[src/rtl/ysyx_22041207_cache_pkg.sv]
// Shared types and constants for the cache sequencing controller.
package ysyx_22041207_cache_pkg;

    typedef enum logic [2:0] {
        IDLE,
        LOOKUP,
        REFILL,
        BYPASS,
        WRITE,
        RESP
    } state_e;

    localparam logic IFU = 1'b0;
    localparam logic LSU = 1'b1;

    localparam int LINE_OFF_W = 3;

    localparam logic [63:0] MMIO_BASE_DEF = 64'h0000_0000_A000_0000;

    function automatic logic [63:0] line_align(input logic [63:0] a);
        return {a[63:LINE_OFF_W], {LINE_OFF_W{1'b0}}};
    endfunction

endpackage

[src/rtl/ysyx_22041207_rr_arb2.sv]
// Two-way round-robin arbiter; pointer names the port that wins a tie.
module ysyx_22041207_rr_arb2 (
    input  logic       clk,
    input  logic       rst,
    input  logic       en,
    input  logic [1:0] valid,
    output logic [1:0] grant,
    output logic       idx
);

    logic ptr;

    always_comb begin
        idx   = (&valid) ? ptr : valid[1];
        grant = 2'b00;
        if (en && |valid) begin
            grant = idx ? 2'b10 : 2'b01;
        end
    end

    // After a grant the loser gets the next tie.
    always_ff @(posedge clk or posedge rst) begin
        if (rst) begin
            ptr <= 1'b1;
        end else if (|grant) begin
            ptr <= ~idx;
        end
    end

endmodule

[src/rtl/ysyx_22041207_cache_ctrl.sv]
// Arbitrates IFU/LSU onto the cache and memory bus: hit lookup,
// refill, write-through with invalidate, and uncached MMIO bypass.
module ysyx_22041207_cache_ctrl
    import ysyx_22041207_cache_pkg::*;
#(
    parameter logic [63:0] MMIO_BASE = MMIO_BASE_DEF
) (
    input  logic         clk,
    input  logic         rst,
    input  logic [1:0]   req_valid,
    output logic [1:0]   req_ready,
    input  logic [127:0] req_addr,
    input  logic [1:0]   req_wen,
    input  logic [127:0] req_wdata,
    input  logic [15:0]  req_wmask,
    output logic [1:0]   resp_valid,
    output logic [63:0]  resp_data,
    output logic [63:0]  c_raddr,
    input  logic         c_hit,
    input  logic [63:0]  c_rdata,
    output logic         c_fill,
    output logic [63:0]  c_fill_addr,
    output logic [63:0]  c_fill_data,
    output logic         c_inv,
    output logic [63:0]  c_inv_addr,
    output logic [63:0]  c_inv_data,
    output logic [7:0]   c_inv_mask,
    output logic         mem_req,
    output logic         mem_wen,
    output logic [63:0]  mem_addr,
    output logic [63:0]  mem_wdata,
    output logic [7:0]   mem_wmask,
    input  logic         mem_ack,
    input  logic [63:0]  mem_rdata
);

    state_e      state_q, state_d;
    logic        port_q;
    logic [63:0] addr_q;
    logic        mmio_q;
    logic [63:0] wdata_q;
    logic [7:0]  wmask_q;
    logic        first_q;
    logic [63:0] data_q;

    logic [1:0]  grant;
    logic        gidx;
    logic [63:0] sel_addr;
    logic [63:0] sel_wdata;
    logic [7:0]  sel_wmask;
    logic        sel_wen;
    logic        sel_mmio;

    ysyx_22041207_rr_arb2 u_arb (
        .clk   (clk),
        .rst   (rst),
        .en    (state_q == IDLE),
        .valid (req_valid),
        .grant (grant),
        .idx   (gidx)
    );

    assign sel_addr  = gidx ? req_addr[127:64]  : req_addr[63:0];
    assign sel_wdata = gidx ? req_wdata[127:64] : req_wdata[63:0];
    assign sel_wmask = gidx ? req_wmask[15:8]   : req_wmask[7:0];
    assign sel_wen   = gidx ? req_wen[1]        : req_wen[0];
    assign sel_mmio  = sel_addr >= MMIO_BASE;

    assign resp_data = data_q;

    always_comb begin
        state_d     = state_q;
        req_ready   = 2'b00;
        resp_valid  = 2'b00;
        c_raddr     = '0;
        c_fill      = 1'b0;
        c_fill_addr = '0;
        c_fill_data = '0;
        c_inv       = 1'b0;
        c_inv_addr  = '0;
        c_inv_data  = '0;
        c_inv_mask  = '0;
        mem_req     = 1'b0;
        mem_wen     = 1'b0;
        mem_addr    = '0;
        mem_wdata   = '0;
        mem_wmask   = '0;
        unique case (state_q)
            IDLE: begin
                req_ready = grant;
                if (|grant) begin
                    if (sel_wen)       state_d = WRITE;
                    else if (sel_mmio) state_d = BYPASS;
                    else               state_d = LOOKUP;
                end
            end
            LOOKUP: begin
                c_raddr = addr_q;
                state_d = c_hit ? RESP : REFILL;
            end
            REFILL: begin
                mem_req  = 1'b1;
                mem_addr = line_align(addr_q);
                if (mem_ack) begin
                    c_fill      = 1'b1;
                    c_fill_addr = line_align(addr_q);
                    c_fill_data = mem_rdata;
                    state_d     = RESP;
                end
            end
            BYPASS: begin
                mem_req  = 1'b1;
                mem_addr = line_align(addr_q);
                if (mem_ack) state_d = RESP;
            end
            WRITE: begin
                mem_req   = 1'b1;
                mem_wen   = 1'b1;
                mem_addr  = addr_q;
                mem_wdata = wdata_q;
                mem_wmask = wmask_q;
                // Write-through, no-allocate: drop the line once.
                if (first_q && !mmio_q) begin
                    c_inv      = 1'b1;
                    c_inv_addr = addr_q;
                    c_inv_data = wdata_q;
                    c_inv_mask = wmask_q;
                end
                if (mem_ack) state_d = RESP;
            end
            RESP: begin
                resp_valid[IFU] = (port_q == IFU);
                resp_valid[LSU] = (port_q == LSU);
                state_d = IDLE;
            end
            default: state_d = IDLE;
        endcase
    end

    always_ff @(posedge clk or posedge rst) begin
        if (rst) begin
            state_q <= IDLE;
            port_q  <= IFU;
            addr_q  <= '0;
            mmio_q  <= 1'b0;
            wdata_q <= '0;
            wmask_q <= '0;
            first_q <= 1'b0;
            data_q  <= '0;
        end else begin
            state_q <= state_d;
            first_q <= (state_q == IDLE);
            if (state_q == IDLE && |grant) begin
                port_q  <= gidx;
                addr_q  <= sel_addr;
                mmio_q  <= sel_mmio;
                wdata_q <= sel_wdata;
                wmask_q <= sel_wmask;
            end
            if (state_q == LOOKUP && c_hit) begin
                data_q <= c_rdata;
            end
            if ((state_q == REFILL || state_q == BYPASS) && mem_ack) begin
                data_q <= mem_rdata;
            end
            if (state_q == WRITE && mem_ack) begin
                data_q <= '0;
            end
        end
    end

endmodule

[config.mk]
export PLATFORM = ihp-sg13g2
export DESIGN_NAME = ysyx_22041207_cache_ctrl
export DESIGN_NICKNAME = d
export VERILOG_FILES = /design/src/rtl/ysyx_22041207_cache_pkg.sv /design/src/rtl/ysyx_22041207_rr_arb2.sv /design/src/rtl/ysyx_22041207_cache_ctrl.sv
export SDC_FILE = /design/constraint.sdc
export NUM_CORES = 1
export LEC_CHECK = 0
export BUFFER_PORTS_ARGS = -buffer_cell sg13g2_buf_2
export CORE_AREA = 24 24 298 301
export CTS_CLUSTER_SIZE = 7
export DETAILED_ROUTE_END_ITERATION = 16
export DIE_AREA = 0 0 322 325
export SYNTH_ARGS = -nofsm -noshare
export SYNTH_HDL_FRONTEND = slang
export SYNTH_SLANG_ARGS = --single-unit
[constraint.sdc]
create_clock -name clk -period 4.7 [get_ports clk]
set_clock_uncertainty 0.15 [all_clocks]
set_input_delay 0.47 -clock clk [delete_from_list [all_inputs] [get_ports clk]]
set_output_delay 0.47 -clock clk [all_outputs]
set_load 0.02 [all_outputs]
==> metrics.md, run 1 <==
| Metric | Value |
|---|---|
| Largest fanout on the critical path | `8` |
| Power per cell area | `276 nW/um2` |
| Switching pwr | `3110 uW` |
| Arr. time, crit path | `2.21 ns` |
| Library cells used by synthesis | `31` |
| Commonest cells in the synthesized netlist | `527 x sg13g2_and2_1, 211 x sg13g2_nand2_1, 207 x sg13g2_dfrbpq_1` |
| Standby leakage power | `2.80 uW` |
| Endpoint of the worst hold-timing path | `resp_data[44]` |
| Final hold viol count | `0` |
| Number of buffers inserted during clock tree synthesis | `39` |
| Min-delay src | `resp_data[44]` |
| Max-slew headroom at the worst pin | `80.4%` |
| Unrepaired setup endpoints after global routing | `no` |
| Combined global-route utilization of all metal layers | `12.1%` |
| Via count of the routed design | `14900` |
| Dominant synthesized flop cell | `sg13g2_dfrbpq_1` |
| Total placed cells including tap cells | `2542` |
| Cell area after synthesis | `23400 um2` |
| Ratio of cells with drive above 1 in the final layout | `38.4%` |
| Root Driver | `sg13g2_buf_8` |
| Result of the run | `complete, no violations` |
| Per-cell routed wire length | `39.8 um` |
| Buffer levels on the longest clock path | `3` |
| Power Internal | `6090 uW` |
| Endpoint required time on the critical path | `4.08 ns` |
| Layout filler cell count | `4602` |
| Hold Crit Class | `reg2reg` |
| Slack of the worst reg-to-reg path | `2.50 ns` |
| Proportion of power drawn by flip-flops and latches | `45.8%` |
| Critical path capture point type | `primary output` |
| Hold Crit Depth | `2` |
| Post-synth top area share | `43.3%` |
| Destination of the worst register-to-register timing path | `addr_q[11]` |
| # Max-Cap Violations | `0` |
| Largest net degree at the start of global routing | `9` |
| Highest layer used for signal routing | `Metal5` |
| Type of the worst setup path | `reg2out` |
| Cell taking the most area after synthesis | `sg13g2_dfrbpq_1` |
| Post-route ant nets | `0` |
| Count of cells resized by post-cts repair | `0` |
| Average footprint of a synthesized cell | `15.4 um2` |
| CP Launch Point | `state_q[1]` |
| Vert. Die Dim | `325 um` |
| TritonCTS clock tree | `built` |
| Area contributors post-synth | `sg13g2_dfrbpq_1 43%, sg13g2_and2_1 20%, sg13g2_nand2_1 6.5%, sg13g2_mux2_1 5.6%, sg13g2_a22oi_1 4.8%` |
| Router iterations before antenna repair | `4` |
| Number of clock sinks | `207` |
| Clock input transition at the sequential cells of the worst setup and hold paths | `0.02 ns` |
| IR drop worst, VDD | `0.00386 V` |
| Maximum operating frequency | `353 MHz` |
| Startpoint type of the worst setup path | `flop` |
| Post-CTS setup buffer count | `0` |
| Metal2 Routed Length | `47000 um` |
| Number of max-fanout violations in the final report | `0` |
| Number of top-level pins | `944` |
| Post-synthesis to final-layout area growth | `42.5%` |
| Power after layout | `9200 uW` |
| Period minus WS final | `2.83 ns` |
| # Taps | `0` |
| Horizontal die dimension | `322 um` |
| Proportion of power drawn by the clock network | `18.5%` |
| Remaining global-route overflow | `0` |
| Half-perimeter wire length of the detailed placement result | `90200 um` |
| Number of hold buffers added after CTS | `0` |
| Number of H-tree levels | `3` |
| Final weighted congestion in routability-driven placement | `0.720` |
| Metal3 layer wire length in the routed design | `52900 um` |
| Number of antenna violations at the first check in global routing | `0` |
| Utilization after layout | `44.8%` |
| Worst-skew pair later-pin latency | `0.29 ns` |
| Design area | `33300 um2` |
| Placed Area | `31700 um2` |
| Routed wire length on Metal4 | `2600 um` |
| Final cell count without fillers | `2584` |
| Net count reported at finish | `2991` |
| Die area | `105000 um2` |
| Reg-to-reg startpoint | `state_q[2]` |
| Logic depth of the worst register-to-register path | `10` |
| Post-Route WL | `103000 um` |
| Yosys warning total | `1` |
| Wire length of the first global-routing pass | `138000 um` |
| Endpoints failing setup | `0` |
| Port-buffer cells | `940` |
| Share of synthesized area occupied by flip-flops and latches | `43.3%` |
| Number of register bits inferred by synthesis | `207` |
| Most used standard cell by instance count after synthesis | `sg13g2_and2_1` |
| Drt drc | `0` |
| Std-Cell Rows | `72` |
| Starting density of the core | `31.4%` |
| Post-Route Setup TNS | `0 ns` |
| Vias in the first global route | `15500` |
| Share of the clock period used by the worst path after layout | `60.3%` |
| Transition time at the pin with the least slew margin | `0.491 ns` |
| Gate count of the mapped netlist | `1519` |
| CORE AREA | `74500 um2` |
| Number of slew-limit violations in the final report | `0` |
| Antenna diode instance count | `0` |
| Combinational group share of total power | `35.7%` |
| Number of violations reported at the end of detailed-routing iteration 0 | `864` |
| Vias per std cell | `5.76` |
| Fraction of power spent switching nets | `33.8%` |
[cells by family (layout without fill, tap and decap cells)]
| kind of cell | count (synthesis) | count (layout) | share of synthesized area [%] |
|---|---|---|---|
| simple gates | 844 | 844 | 30.9 |
| compound gates | 243 | 243 | 11.8 |
| flops | 207 | 207 | 43.3 |
| buf+inv | 152 | 1215 | 8.42 |
| mux | 72 | 72 | 5.58 |
| other cells | 1 | 3 | 0.0310 |
[layout make-up]
class / instances / area [um2] / area share, %
inverter: 6 / 34.5 / 0.103
clock buffer: 42 / 1690 / 5.06
tie: 3 / 21.8 / 0.0653
timing repair buffer: 1167 / 10200 / 30.5
sequential: 207 / 10100 / 30.4
multi-input combinational: 1159 / 11300 / 33.8
[power groups by stage]
| stage | Combinational (uW) | Sequential [uW] | Clock (uW) |
|---|---|---|---|
| floorplan | 2000 | 4090 | 0 |
| global placement | 3220 | 4200 | 0 |
| detailed placement | 3270 | 4210 | 0 |
| CTS | 3280 | 4200 | 1710 |
| global route | 3560 | 4300 | 1780 |
| finish | 3280 | 4220 | 1700 |
[per-layer routing]
metal   vias up  global-route usage, %
Metal1     7368                      -
Metal2     7181                   26.1
Metal3      330                   22.3
Metal4       10                  0.229
Metal5        -                 0.0788
[layout by cell type, fill, tap and decap left out, types with 3 or more instances in the layout]
cell type / n
sg13g2_a21oi_1: 65
sg13g2_and2_1: 527
sg13g2_buf_16: 32
sg13g2_tielo: 3
sg13g2_buf_1: 226
sg13g2_a21o_1: 4
sg13g2_nor2_1: 71
sg13g2_buf_8: 10
sg13g2_o21ai_1: 6
sg13g2_nor4_1: 17
sg13g2_nand2_1: 211
sg13g2_mux2_1: 72
sg13g2_nor2b_2: 3
sg13g2_buf_2: 941
sg13g2_dfrbpq_1: 207
sg13g2_a22oi_1: 104
sg13g2_a221oi_1: 64
sg13g2_inv_1: 5
[worst max path at each step]
stage | end | slack [ns]
2_1_floorplan | addr_q[0] | 0.36
3_3_place_gp | c_fill_addr[17] | 2.11
3_5_place_dp | c_fill_addr[17] | 2.04
4_1_cts | c_inv_data[51] | 1.81
5_1_grt | c_inv_data[51] | 1.59
6_report | c_inv_data[43] | 1.87
[registers in the layout, indices dropped and copies added (netlist names)]
register / flops
first_q: 1
state_q: 3
addr_q: 64
wdata_q: 64
port_q: 1
u_arb.ptr: 1
mmio_q: 1
wmask_q: 8
resp_data: 64
[worst max-delay path: stages, from the launching register on]
cell and delay, ns:
sg13g2_dfrbpq_1 0.25, sg13g2_nor2_2 0.12, sg13g2_nand2_2 0.10, sg13g2_nor3_2 0.39, sg13g2_buf_1 0.23, sg13g2_buf_1 0.16
sg13g2_buf_1 0.14, sg13g2_buf_1 0.13, sg13g2_buf_1 0.17, sg13g2_and2_1 0.13, sg13g2_buf_2 0.11
[metrics by stage]
stage / worst slack (ns) / hold WS (ns)
2_1_floorplan: 0.365 / 0.142
3_3_place_gp: 2.11 / 0.147
3_5_place_dp: 2.04 / 0.147
4_1_cts: 1.81 / 0.142
5_1_grt: 1.59 / 0.137
6_report: 1.87 / 0.155
Note: power is estimated with default switching activity, not from simulation.
==> run 2, diff against run 1 <==
==> constraint.sdc (replaced) <==
create_clock -name clk -period 2.8 [get_ports clk]
set_clock_uncertainty 0.15 [all_clocks]
set_input_delay 0.28 -clock clk [delete_from_list [all_inputs] [get_ports clk]]
set_output_delay 0.28 -clock clk [all_outputs]
set_load 0.02 [all_outputs]
==> metrics.md, run 2 (same netlist as run 1, synthesis figures left out) <==
| Metric | Value |
|---|---|
| Result of the run | `complete, no violations` |
| Setup WS pre-CTS | `0.626 ns (-1.41 ns)` |
| Power Internal | `10400 uW (+70%)` |
| Post-route ant nets | `0 (unchanged)` |
| Placed Area | `31800 um2 (+0.57%)` |
| Ratio of cells with drive above 1 in the final layout | `37.1% (-1.3 points)` |
| Seq. cell area | `10100 um2 (unchanged)` |
| Combined global-route utilization of all metal layers | `12.6% (+0.51 points)` |
| Starting density of the core | `31.4% (unchanged)` |
| Area of the multi-input gates | `11300 um2 (unchanged)` |
| Routing usage on Metal3 | `23.0% (+0.72 points)` |
| Final hold viol count | `0 (unchanged)` |
| Number of slew-limit violations in the final report | `0 (unchanged)` |
| Number of clock sinks | `207 (unchanged)` |
| Metal3 layer wire length in the routed design | `54400 um (+2.7%)` |
| Leading cell type in the layout, fill and taps excluded | `sg13g2_buf_2` |
| Worst hold slack after final layout | `0.0369 ns (-0.118 ns)` |
| Number of violations reported at the end of detailed-routing iteration 0 | `896 (+3.7%)` |
| Total placed cells including tap cells | `2564 (+0.87%)` |
| Gr busiest metal | `Metal2` |
| Number of H-tree levels | `3 (unchanged)` |
| Endpoints failing setup | `0 (unchanged)` |
| Remaining global-route overflow | `0 (unchanged)` |
| Fraction of power spent switching nets | `34.0% (+0.20 points)` |
| Most frequent cells in the layout | `952 x sg13g2_buf_2, 527 x sg13g2_and2_1, 237 x sg13g2_buf_1, 211 x sg13g2_nand2_1, 207 x sg13g2_dfrbpq_1` |
| Type of the worst setup path | `reg2out` |
| Horizontal die dimension | `322 um (unchanged)` |
| Root Driver | `sg13g2_buf_8` |
| Metal2 Routed Length | `48800 um (+3.8%)` |
| Port-buffer cells | `940 (unchanged)` |
| Number of buffers inserted during clock tree synthesis | `39 (unchanged)` |
| Max-slew headroom at the worst pin | `79.4% (-0.98 points)` |
| Layout filler cell count | `4364 (-5.2%)` |
| Drt drc | `0 (unchanged)` |
| Proportion of power drawn by flip-flops and latches | `45.2% (-0.6 points)` |
| Vias in the first global route | `16300 (+5.5%)` |
| Clock input transition at the sequential cells of the worst setup and hold paths | `0.03 ns (about the same)` |
| Setup ws final | `0.484 ns (-1.38 ns)` |
| Antenna diode instance count | `0 (unchanged)` |
| # Max-Cap Violations | `0 (unchanged)` |
| Largest net degree at the start of global routing | `9 (unchanged)` |
| Share of the clock period used by the worst path after layout | `82.7%` |
| Routed wire length on Metal4 | `3250 um (+25%)` |
| Transition time at the pin with the least slew margin | `0.516 ns (+0.0245 ns)` |
| # Taps | `0 (unchanged)` |
| Combinational group share of total power | `36.6% (+0.9 points)` |
| Per-cell routed wire length | `39.5 um (-0.65%)` |
| Net count reported at finish | `3114 (+4.1%)` |
| Die area | `105000 um2 (unchanged)` |
| TritonCTS clock tree | `built` |
| Startpoint type of the worst setup path | `flop` |
| Final cell count without fillers | `2707 (+4.8%)` |
| Arr. time, crit path | `1.89 ns (-0.32 ns)` |
| Number of antenna violations at the first check in global routing | `0 (unchanged)` |
| Std-Cell Rows | `72 (unchanged)` |
| CORE AREA | `74500 um2 (unchanged)` |
| Metal4 global-route usage | `0.345% (+0.12 points)` |
| Number of max-fanout violations in the final report | `0 (unchanged)` |
| Period minus WS final | `2.32 ns` |
| Post-Route Setup TNS | `0 ns (unchanged)` |
| Final weighted congestion in routability-driven placement | `0.730 (+1.4%)` |
| Via count of the routed design | `15800 (+6.1%)` |
| Buffer levels on the longest clock path | `3 (unchanged)` |
| Largest fanout on the critical path | `8 (unchanged)` |
| Maximum operating frequency | `432 MHz` |
| Proportion of power drawn by the clock network | `18.2% (-0.3 points)` |
| Number of top-level pins | `944 (unchanged)` |
| Vert. Die Dim | `325 um (unchanged)` |
| Metal2 capacity usage during global routing | `27.3% (+1.2 points)` |
| Critical path capture point type | `primary output` |
| IR drop worst, VDD | `0.00814 V (+110%)` |
| Half-perimeter wire length of the detailed placement result | `91500 um (+1.4%)` |
| Endpoint required time on the critical path | `2.37 ns (-1.71 ns)` |
| Post-Route WL | `107000 um (+4.1%)` |
| Unrepaired setup endpoints after global routing | `no` |
| Worst-skew pair later-pin latency | `0.29 ns (about the same)` |
| Standby leakage power | `2.75 uW (-2.1%)` |
| Vias per std cell | `5.84 (+1.3%)` |
| Switching pwr | `5340 uW (+72%)` |
| Router iterations before antenna repair | `5 (+1)` |
| Count of cells resized by post-cts repair | `0 (unchanged)` |
| Hold Crit Class | `in2reg` |
| Power per cell area | `447 nW/um2 (+62%)` |
| Post-synthesis to final-layout area growth | `50.3%` |
| Design area | `35200 um2 (+5.5%)` |
| Wire length of the first global-routing pass | `144000 um (+4.8%)` |
run 2: cell count changes in the layout (fill, tap and decap cells not counted), sizes merged:
cell	previous run	this run
buf	1209	1231
dlygate4sd3	0	101
run 2: area by class of cell:
cell class | count | area share, %
clock buffer | 42 | 4.80
inverter | 6 | 0.103
timing repair buffer | 1290 | 34.1
multi-input combinational | 1159 | 32.1
sequential | 207 | 28.8
tie | 3 | 0.0619
run 2: power groups by stage:
stage | clock network, uW | registers [uW] | logic, uW
global placement | 0 | 7060 | 5470
detailed placement | 0 | 7070 | 5560
floorplan | 0 | 6830 | 3350
finish | 2860 | 7100 | 5750
global route | 3000 | 7230 | 6220
CTS | 2890 | 7070 | 5700
run 2: repair_timing:
action	in CTS	in global routing
setup buffers	0	0
endpoints found under the hold margin	92	5
hold buffers	96	5
run 2: worst paths after layout:
kind	cells after the start	slack, ns	start	endpoint
min reg2reg	2	0.16	resp_data[57]	resp_data[57]
max reg2reg	8	0.62	u_arb.ptr	wdata_q[56]
min	3	0.04	req_wdata[3]	wdata_q[3]
min in group asynchronous	3	0.29	rst	state_q[0]
max in group asynchronous	5	1.52	rst	wdata_q[7]
max	8	0.48	state_q[2]	c_raddr[54]
run 2: routing by layer:
metal	up-vias	share of wire (%)
Metal1	7631	-
Metal3	502	51
Metal5	-	0.43
Metal2	7643	46
Metal4	24	3.0
run 2: worst max-delay path: stages (launching register included):
cell and delay, ns:
sg13g2_dfrbpq_1 0.18, sg13g2_buf_1 0.14, sg13g2_inv_1 0.10, sg13g2_and2_1 0.32, sg13g2_buf_1 0.24, sg13g2_buf_1 0.19
sg13g2_buf_1 0.18, sg13g2_and2_1 0.13, sg13g2_buf_2 0.11
run 2: metrics by stage:
stage	total power, uW	util [%]
4_1_cts	15700	47.1
3_3_place_gp	12500	42.8
5_1_grt	16400	47.2
6_report	15700	47.2
3_5_place_dp	12600	42.8
2_1_floorplan	10200	-
